**src/rtl/branch_predictor_pkg.sv**
```systemverilog
// Shared types and defaults for the frontend branch predictor and its branch-queue
// producer port.
package branch_predictor_pkg;

    localparam int XLEN    = 32;
    localparam int ID_W    = 8;
    localparam int BQ_ID_W = 4;

    localparam int DEFAULT_NR_BHT_ENTRIES = 64;
    localparam int DEFAULT_NR_BTB_ENTRIES = 16;

    // Weakly not-taken
    localparam logic [1:0] BHT_CTR_INIT = 2'b01;

    typedef logic [XLEN-1:0]    xlen_t;
    typedef logic [ID_W-1:0]    id_t;
    typedef logic [BQ_ID_W-1:0] bq_id_t;

    typedef enum logic [2:0] {
        CTRL_JAL,
        CTRL_JALR,
        CTRL_BEQ,
        CTRL_BNE,
        CTRL_BLT,
        CTRL_BGE,
        CTRL_BLTU,
        CTRL_BGEU
    } ctrl_set_t;

    typedef struct packed {
        logic  taken;
        xlen_t pcnext;
    } bp_t;

    // Tag is kept full-width so the entry type does not depend on the table size.
    typedef struct packed {
        logic  valid;
        xlen_t tag;
        xlen_t target;
    } btb_entry_t;

    function automatic logic is_cond_branch(input ctrl_set_t op);
        return (op != CTRL_JAL) && (op != CTRL_JALR);
    endfunction

endpackage

```
**src/rtl/branch_predictor_ifs.sv**
```systemverilog
// Branch-queue push channel and pipeline squash channel.
interface bq_push_if;
    import branch_predictor_pkg::*;

    logic   valid;
    logic   ready;
    xlen_t  pc;
    id_t    id;
    bp_t    bp;
    bq_id_t bqid;

    modport master (output valid, pc, id, bp, input ready, bqid);
    modport slave  (input valid, pc, id, bp, output ready, bqid);
endinterface

interface squash_if;
    logic valid;

    modport master (output valid);
    modport slave  (input valid);
endinterface

```
**src/rtl/branch_predictor_bht.sv**
```systemverilog
// Bimodal branch history table: 2-bit saturating counters, one combinational read
// port and one training write port.
module bimodal_bht
    import branch_predictor_pkg::*;
#(
    parameter int NR_ENTRIES = DEFAULT_NR_BHT_ENTRIES
) (
    input  logic                          clk,
    input  logic                          rstn,
    input  logic [$clog2(NR_ENTRIES)-1:0] rd_idx,
    output logic [1:0]                    rd_ctr,
    input  logic                          wr_en,
    input  logic [$clog2(NR_ENTRIES)-1:0] wr_idx,
    input  logic                          wr_taken
);
    localparam int IDX_W = $clog2(NR_ENTRIES);

    logic [1:0] ctr_q [NR_ENTRIES];
    logic [1:0] wr_ctr_next;

    always_comb begin
        wr_ctr_next = ctr_q[wr_idx];
        if (wr_taken && (ctr_q[wr_idx] != 2'b11)) begin
            wr_ctr_next = ctr_q[wr_idx] + 2'b01;
        end else if (!wr_taken && (ctr_q[wr_idx] != 2'b00)) begin
            wr_ctr_next = ctr_q[wr_idx] - 2'b01;
        end
    end

    for (genvar gi = 0; gi < NR_ENTRIES; gi++) begin : g_ctr
        always_ff @(posedge clk or negedge rstn) begin
            if (!rstn) begin
                ctr_q[gi] <= BHT_CTR_INIT;
            end else if (wr_en && (wr_idx == IDX_W'(gi))) begin
                ctr_q[gi] <= wr_ctr_next;
            end
        end
    end

    // Reads see the pre-update counter when training hits the same entry.
    assign rd_ctr = ctr_q[rd_idx];

endmodule

```
**src/rtl/branch_predictor.sv**
```systemverilog
// Frontend branch predictor: bimodal direction, direct-mapped JALR BTB, and a
// one-entry stage that pushes predictions into the branch queue.
module branch_predictor
    import branch_predictor_pkg::*;
#(
    parameter int NR_BHT_ENTRIES = DEFAULT_NR_BHT_ENTRIES,
    parameter int NR_BTB_ENTRIES = DEFAULT_NR_BTB_ENTRIES
) (
    input  logic            clk,
    input  logic            rstn,
    input  logic            req_valid_i,
    output logic            req_ready_o,
    input  xlen_t           req_pc_i,
    input  id_t             req_id_i,
    input  xlen_t           req_imm_i,
    input  ctrl_set_t       req_op_i,
    output logic            resp_valid_o,
    output bp_t             resp_bp_o,
    output bq_id_t          resp_bqid_o,
    bq_push_if.master       bq_push_io,
    input  logic            train_valid_i,
    input  xlen_t           train_pc_i,
    input  ctrl_set_t       train_op_i,
    input  logic            train_taken_i,
    input  xlen_t           train_target_i,
    squash_if.slave         squash_io
);
    localparam int BHT_IDX_W = $clog2(NR_BHT_ENTRIES);
    localparam int BTB_IDX_W = $clog2(NR_BTB_ENTRIES);

    logic  stage_valid_q;
    xlen_t stage_pc_q;
    id_t   stage_id_q;
    bp_t   stage_bp_q;

    logic accept;
    logic push;
    bp_t  pred;

    logic [1:0]           bht_ctr;
    logic [BTB_IDX_W-1:0] btb_rd_idx;
    logic [BTB_IDX_W-1:0] btb_wr_idx;
    logic                 btb_we;
    logic                 btb_valid_q  [NR_BTB_ENTRIES];
    xlen_t                btb_tag_q    [NR_BTB_ENTRIES];
    xlen_t                btb_target_q [NR_BTB_ENTRIES];
    btb_entry_t           btb_rd;

    function automatic xlen_t btb_tag_of(input xlen_t pc);
        return pc >> (2 + BTB_IDX_W);
    endfunction

    // Squash blocks both the push and any new accept in the same cycle.
    assign push         = stage_valid_q && !squash_io.valid && bq_push_io.ready;
    assign req_ready_o  = !squash_io.valid && (!stage_valid_q || bq_push_io.ready);
    assign accept       = req_valid_i && req_ready_o;

    assign bq_push_io.valid = stage_valid_q && !squash_io.valid;
    assign bq_push_io.pc    = stage_pc_q;
    assign bq_push_io.id    = stage_id_q;
    assign bq_push_io.bp    = stage_bp_q;

    assign resp_valid_o = push;
    assign resp_bp_o    = push ? stage_bp_q : '0;
    assign resp_bqid_o  = push ? bq_push_io.bqid : '0;

    bimodal_bht #(
        .NR_ENTRIES (NR_BHT_ENTRIES)
    ) u_bht (
        .clk      (clk),
        .rstn     (rstn),
        .rd_idx   (req_pc_i[2 +: BHT_IDX_W]),
        .rd_ctr   (bht_ctr),
        .wr_en    (train_valid_i && is_cond_branch(train_op_i)),
        .wr_idx   (train_pc_i[2 +: BHT_IDX_W]),
        .wr_taken (train_taken_i)
    );

    assign btb_rd_idx = req_pc_i[2 +: BTB_IDX_W];
    assign btb_wr_idx = train_pc_i[2 +: BTB_IDX_W];
    assign btb_we     = train_valid_i && (train_op_i == CTRL_JALR);
    assign btb_rd     = '{valid:  btb_valid_q[btb_rd_idx],
                          tag:    btb_tag_q[btb_rd_idx],
                          target: btb_target_q[btb_rd_idx]};

    for (genvar gi = 0; gi < NR_BTB_ENTRIES; gi++) begin : g_btb
        always_ff @(posedge clk or negedge rstn) begin
            if (!rstn) begin
                btb_valid_q[gi] <= 1'b0;
            end else if (btb_we && (btb_wr_idx == BTB_IDX_W'(gi))) begin
                btb_valid_q[gi] <= 1'b1;
            end
        end

        // Payload needs no reset: it is only consumed behind the valid bit.
        always_ff @(posedge clk) begin
            if (btb_we && (btb_wr_idx == BTB_IDX_W'(gi))) begin
                btb_tag_q[gi]    <= btb_tag_of(train_pc_i);
                btb_target_q[gi] <= train_target_i;
            end
        end
    end

    always_comb begin
        pred = '0;
        if (req_op_i == CTRL_JAL) begin
            pred.taken  = 1'b1;
            pred.pcnext = req_pc_i + req_imm_i;
        end else if (req_op_i == CTRL_JALR) begin
            // A BTB miss still predicts taken but falls through, forcing a redirect.
            pred.taken  = 1'b1;
            pred.pcnext = (btb_rd.valid && (btb_rd.tag == btb_tag_of(req_pc_i)))
                          ? btb_rd.target : req_pc_i + XLEN'(4);
        end else begin
            pred.taken  = bht_ctr[1];
            pred.pcnext = bht_ctr[1] ? req_pc_i + req_imm_i : req_pc_i + XLEN'(4);
        end
    end

    always_ff @(posedge clk or negedge rstn) begin
        if (!rstn) begin
            stage_valid_q <= 1'b0;
            stage_pc_q    <= '0;
            stage_id_q    <= '0;
            stage_bp_q    <= '0;
        end else if (squash_io.valid) begin
            stage_valid_q <= 1'b0;
        end else if (accept) begin
            stage_valid_q <= 1'b1;
            stage_pc_q    <= req_pc_i;
            stage_id_q    <= req_id_i;
            stage_bp_q    <= pred;
        end else if (push) begin
            stage_valid_q <= 1'b0;
        end
    end

endmodule

```
**src/flat_wrapper.sv**
```systemverilog
// flat-port wrapper written by rule: the top's interface ports become plain ports
module branch_predictor_flat import branch_predictor_pkg::*;
#(
    parameter int NR_BHT_ENTRIES = DEFAULT_NR_BHT_ENTRIES,
    parameter int NR_BTB_ENTRIES = DEFAULT_NR_BTB_ENTRIES
)
  (clk, rstn, req_valid_i, req_ready_o, req_pc_i, req_id_i, req_imm_i, req_op_i, resp_valid_o, resp_bp_o, resp_bqid_o, train_valid_i, train_pc_i, train_op_i, train_taken_i, train_target_i, bq_push_io_valid, bq_push_io_pc, bq_push_io_id, bq_push_io_bp, bq_push_io_ready, bq_push_io_bqid, squash_io_valid);
  bq_push_if bq_push_io_i ();
  squash_if squash_io_i ();
  input  logic clk;
  input  logic rstn;
  input  logic req_valid_i;
  output logic req_ready_o;
  input  xlen_t req_pc_i;
  input  id_t req_id_i;
  input  xlen_t req_imm_i;
  input  ctrl_set_t req_op_i;
  output logic resp_valid_o;
  output bp_t resp_bp_o;
  output bq_id_t resp_bqid_o;
  input  logic train_valid_i;
  input  xlen_t train_pc_i;
  input  ctrl_set_t train_op_i;
  input  logic train_taken_i;
  input  xlen_t train_target_i;
  output wire logic [$bits(bq_push_io_i.valid)-1:0] bq_push_io_valid;
  output wire logic [$bits(bq_push_io_i.pc)-1:0] bq_push_io_pc;
  output wire logic [$bits(bq_push_io_i.id)-1:0] bq_push_io_id;
  output wire logic [$bits(bq_push_io_i.bp)-1:0] bq_push_io_bp;
  input wire logic [$bits(bq_push_io_i.ready)-1:0] bq_push_io_ready;
  input wire logic [$bits(bq_push_io_i.bqid)-1:0] bq_push_io_bqid;
  input wire logic [$bits(squash_io_i.valid)-1:0] squash_io_valid;
  assign bq_push_io_valid = bq_push_io_i.valid;
  assign bq_push_io_pc = bq_push_io_i.pc;
  assign bq_push_io_id = bq_push_io_i.id;
  assign bq_push_io_bp = bq_push_io_i.bp;
  assign bq_push_io_i.ready = bq_push_io_ready;
  assign bq_push_io_i.bqid = bq_push_io_bqid;
  assign squash_io_i.valid = squash_io_valid;
  branch_predictor #(.NR_BHT_ENTRIES(NR_BHT_ENTRIES), .NR_BTB_ENTRIES(NR_BTB_ENTRIES)) u_core (.clk(clk), .rstn(rstn), .req_valid_i(req_valid_i), .req_ready_o(req_ready_o), .req_pc_i(req_pc_i), .req_id_i(req_id_i), .req_imm_i(req_imm_i), .req_op_i(req_op_i), .resp_valid_o(resp_valid_o), .resp_bp_o(resp_bp_o), .resp_bqid_o(resp_bqid_o), .bq_push_io(bq_push_io_i), .train_valid_i(train_valid_i), .train_pc_i(train_pc_i), .train_op_i(train_op_i), .train_taken_i(train_taken_i), .train_target_i(train_target_i), .squash_io(squash_io_i));
endmodule
```
**config.mk**
```make
export PLATFORM = ihp-sg13g2
export DESIGN_NAME = branch_predictor_flat
export DESIGN_NICKNAME = d
export VERILOG_FILES = /design/src/rtl/branch_predictor_pkg.sv /design/src/rtl/branch_predictor_ifs.sv /design/src/rtl/branch_predictor_bht.sv /design/src/rtl/branch_predictor.sv /design/src/flat_wrapper.sv
export SDC_FILE = /design/constraint.sdc
export NUM_CORES = 2
export LEC_CHECK = 0
export ABC_AREA = 1
export BUFFER_PORTS_ARGS = -buffer_cell sg13g2_buf_2
export CORE_UTILIZATION = 48
export CTS_CLUSTER_DIAMETER = 100
export DETAILED_ROUTE_END_ITERATION = 12
export PLACE_DENSITY = 0.73
export SLEW_MARGIN = 20
export SYNTH_ARGS = -nofsm -noshare
export SYNTH_HDL_FRONTEND = slang
export SYNTH_SLANG_ARGS = --single-unit
```
**constraint.sdc**
```tcl
create_clock -name clk -period 3.4 [get_ports clk]
set_input_delay 0.34 -clock clk [delete_from_list [all_inputs] [get_ports clk]]
set_output_delay 0.34 -clock clk [all_outputs]
set_load 0.02 [all_outputs]
```
==> results.ini <==
[status]
outcome=finished with violations
violations=fanout limit

[logic_synthesis]
yosysUniqueCellTypes=35
avgSynthCellArea_um2=15.5
yosys_warnings=1
syn_inst=6536
syn_area_um2=102000
yosysMostFrequentCell=nand2_1
yosys-top-cells-count=nand2_1, o21ai_1, dfrbpq_1
synth_area_leaders=dfrbpq_1, o21ai_1, nand2_1
ys_ff_latch=1146
synthFlopType=dfrbpq_1
synth_seq_area_share_pct=55.2
synth_top_area_share_pct=55.2
synth.largest_area_cell=dfrbpq_1

[route]
drc_errors=0
drt-total-wl_um=265000
wl_per_cell_um=31.8
via_per_inst=6.30
antenna_left=0
wl_metal4_um=20200
metal2Wirelength_um=124000
via_count=52500
drt-pass1-iter-count=6
wl_metal3_um=120000
drt_iter0_markers=4207

[global_routing]
overflow=0
grt_use_metal3_pct=22.2
globalRoutemetal2Util_pct=31.5
top_usage_layer=Metal2
grt_first_pass_wirelength_um=386000
grt_use_total_pct=13.5
grt_max_degree=17
antenna_found_initial=2
grt_pass1_vias=50300
grt_use_metal4_pct=1.04

[setup_path]
crit_path_end_kind=flip-flop
rr_worst_depth=18
r2r_start=u_core.btb_tag_q[12][10]$_DFFE_PP_
worstSetupPathType=in -> reg
cp_max_fo=8
worstPathRequired_ps=3700
crit_start=req_pc_i[2]
start_kind=input pin
worstPathArrival_ps=3590

[clock_tree]
cts_buffers=194
path_clk_slew_ps=30
clk_latency_ps=420
htree_levels=5
cts_tree=done
cts_buffer_depth=4
root_buffer=buf_16
clock-sinks=1146
cts_setup_buffers=0

[pwr]
p_leak_nw=6160
ir_drop_v=0.0117
power.density_nw_per_um2=295

[timing]
slew_headroom_pct=73.3
finalCritPeriodShare_pct=96.7
hold_violations=0
drv_fanout=1
fin_skew_ps=16.4
tns_ps=0
max_freq_mhz=304
tightest_slew_ps=670
final_max_slew_viol_count=0
setup_viol=0
layout_min_cycle_time_ps=3290

[placement]
port_buffers=263
dp_hpwl_um=206000
placed_cell_area_um2=114000
place_congestion=0.540

[floorplan]
die_w_um=495
rows=121
io_pins=266
start_util_pct=48.3
core_um2=210000
die_h_um=495
taps=0
die_area_um2=245000

[finish]
n_fill_cell=11000
area_growth_pct=21.4
finish.instance_area_um2=123000
nNetsFinal=8461
fin_util_pct=58.7
drive_gt1_share_pct=7.83

[worst_hold_path]
hold_depth=3
hold_class=in -> reg
min-delay-start=train_target_i[18]

[job]
maxCapViolations=0

## layout make-up
| cell class | instances | area, µm² | area share, % |
|---|---|---|---|
| clock buffer | 210 | 9530 | 7.72 |
| sequential | 1146 | 56100 | 45.5 |
| tie | 928 | 6740 | 5.46 |
| timing repair buffer | 1226 | 10000 | 8.11 |
| antenna | 1 | 5.44 | 0.00441 |
| inverter | 256 | 1460 | 1.18 |
| clock inverter | 4 | 30.8 | 0.0250 |
| multi-input combinational | 4556 | 39500 | 32.0 |
## path summary, 6_finish.rpt
path,endpoint,slack (ps)
worst max-delay path,u_core.bq_push_io.bp[18]$_DFFE_PN0P_,110
worst min-delay path,u_core.btb_target_q[4][18]$_DFFE_PP_,120
worst max register to register,u_core.bq_push_io.bp[15]$_DFFE_PN0P_,580
worst min register to register,u_core.btb_valid_q[1]$_DFFE_PN0P_,280
max in group asynchronous,u_core.u_bht.ctr_q[2]$_DFFE_PN1P_,2070
min in group asynchronous,u_core.bq_push_io.pc[25]$_DFFE_PN0P_,240
## metal layers
| metal | vias to the layer above | share of wire (%) |
|---|---|---|
| Metal1 | 25400 | - |
| Metal2 | 24500 | 47 |
| Metal3 | 2432 | 45 |
| Metal4 | 81 | 7.6 |
| Metal5 | - | 0.44 |
## kinds of logic (layout without fill, tap and decap cells)
| family | after synthesis | after routing | share of synthesized area (%) |
|---|---|---|---|
| other cells | 1 | 929 | 0.00714 |
| simple gates | 2693 | 2693 | 21.1 |
| buf+inv | 833 | 1696 | 5.86 |
| mux | 12 | 12 | 0.214 |
| flops | 1146 | 1146 | 55.2 |
| compound gates | 1801 | 1801 | 16.8 |
| xor+xnor | 50 | 50 | 0.714 |
## repair_timing
action / in CTS / in global routing
endpoints found under the setup margin: 0 / 3
hold buffers: 2 / 0
resized for setup: 0 / 6
hold endpoints to repair: 2 / 0
## state kept, by name (all words and copies together), names as in the netlist
register / cells
u_core.btb_target_q: 512
u_core.btb_tag_q: 416
u_core.u_bht.ctr_q: 128
u_core.bq_push_io.bp: 33
u_core.bq_push_io.pc: 32
u_core.btb_valid_q: 16
u_core.bq_push_io.id: 8
u_core.stage_valid_q: 1
## where the power goes
group	switching (mW)	internal [mW]
clock	4.38	8.99
combinational	1.78	0.980
sequential	0.452	19.9
total	6.61	29.9
## worst max-delay path, stage by stage
cell and delay, ps:
buf_2 120, inv_1 70, buf_2 210, buf_2 220
buf_2 190, buf_1 190, nand2b_1 90, nand3_1 70
nand3_1 110, a22oi_1 180, a21o_1 180, nand4_1 120
nor3_1 110, and4_1 180, nand2_1 110, buf_4 130
inv_2 70, buf_1 160, nand4_1 380, nand3_1 100
o21ai_1 80, a21oi_1 90, a22oi_1 70
## cells in the final DEF (no fill, tap or decap), types with 230 or more instances in the layout
cell,count
buf_2,335
dfrbpq_1,1146
o21ai_1,1314
buf_1,847
tiehi,928
nand2b_1,388
inv_1,230
nor2_1,269
nand3_1,418
nand2_1,1471
## stage by stage
step	hold WS (ps)	total power, mW	std cells	setup slack, ps
global placement	273	23.0	8110	-305
global route	25.9	37.3	8327	-5.21
detailed placement	275	23.1	8110	-367
CTS	23.8	36.4	8326	150
floorplan	263	22.0	7463	279
finish	119	36.5	8327	112
Power figures use the tool's default switching activity.
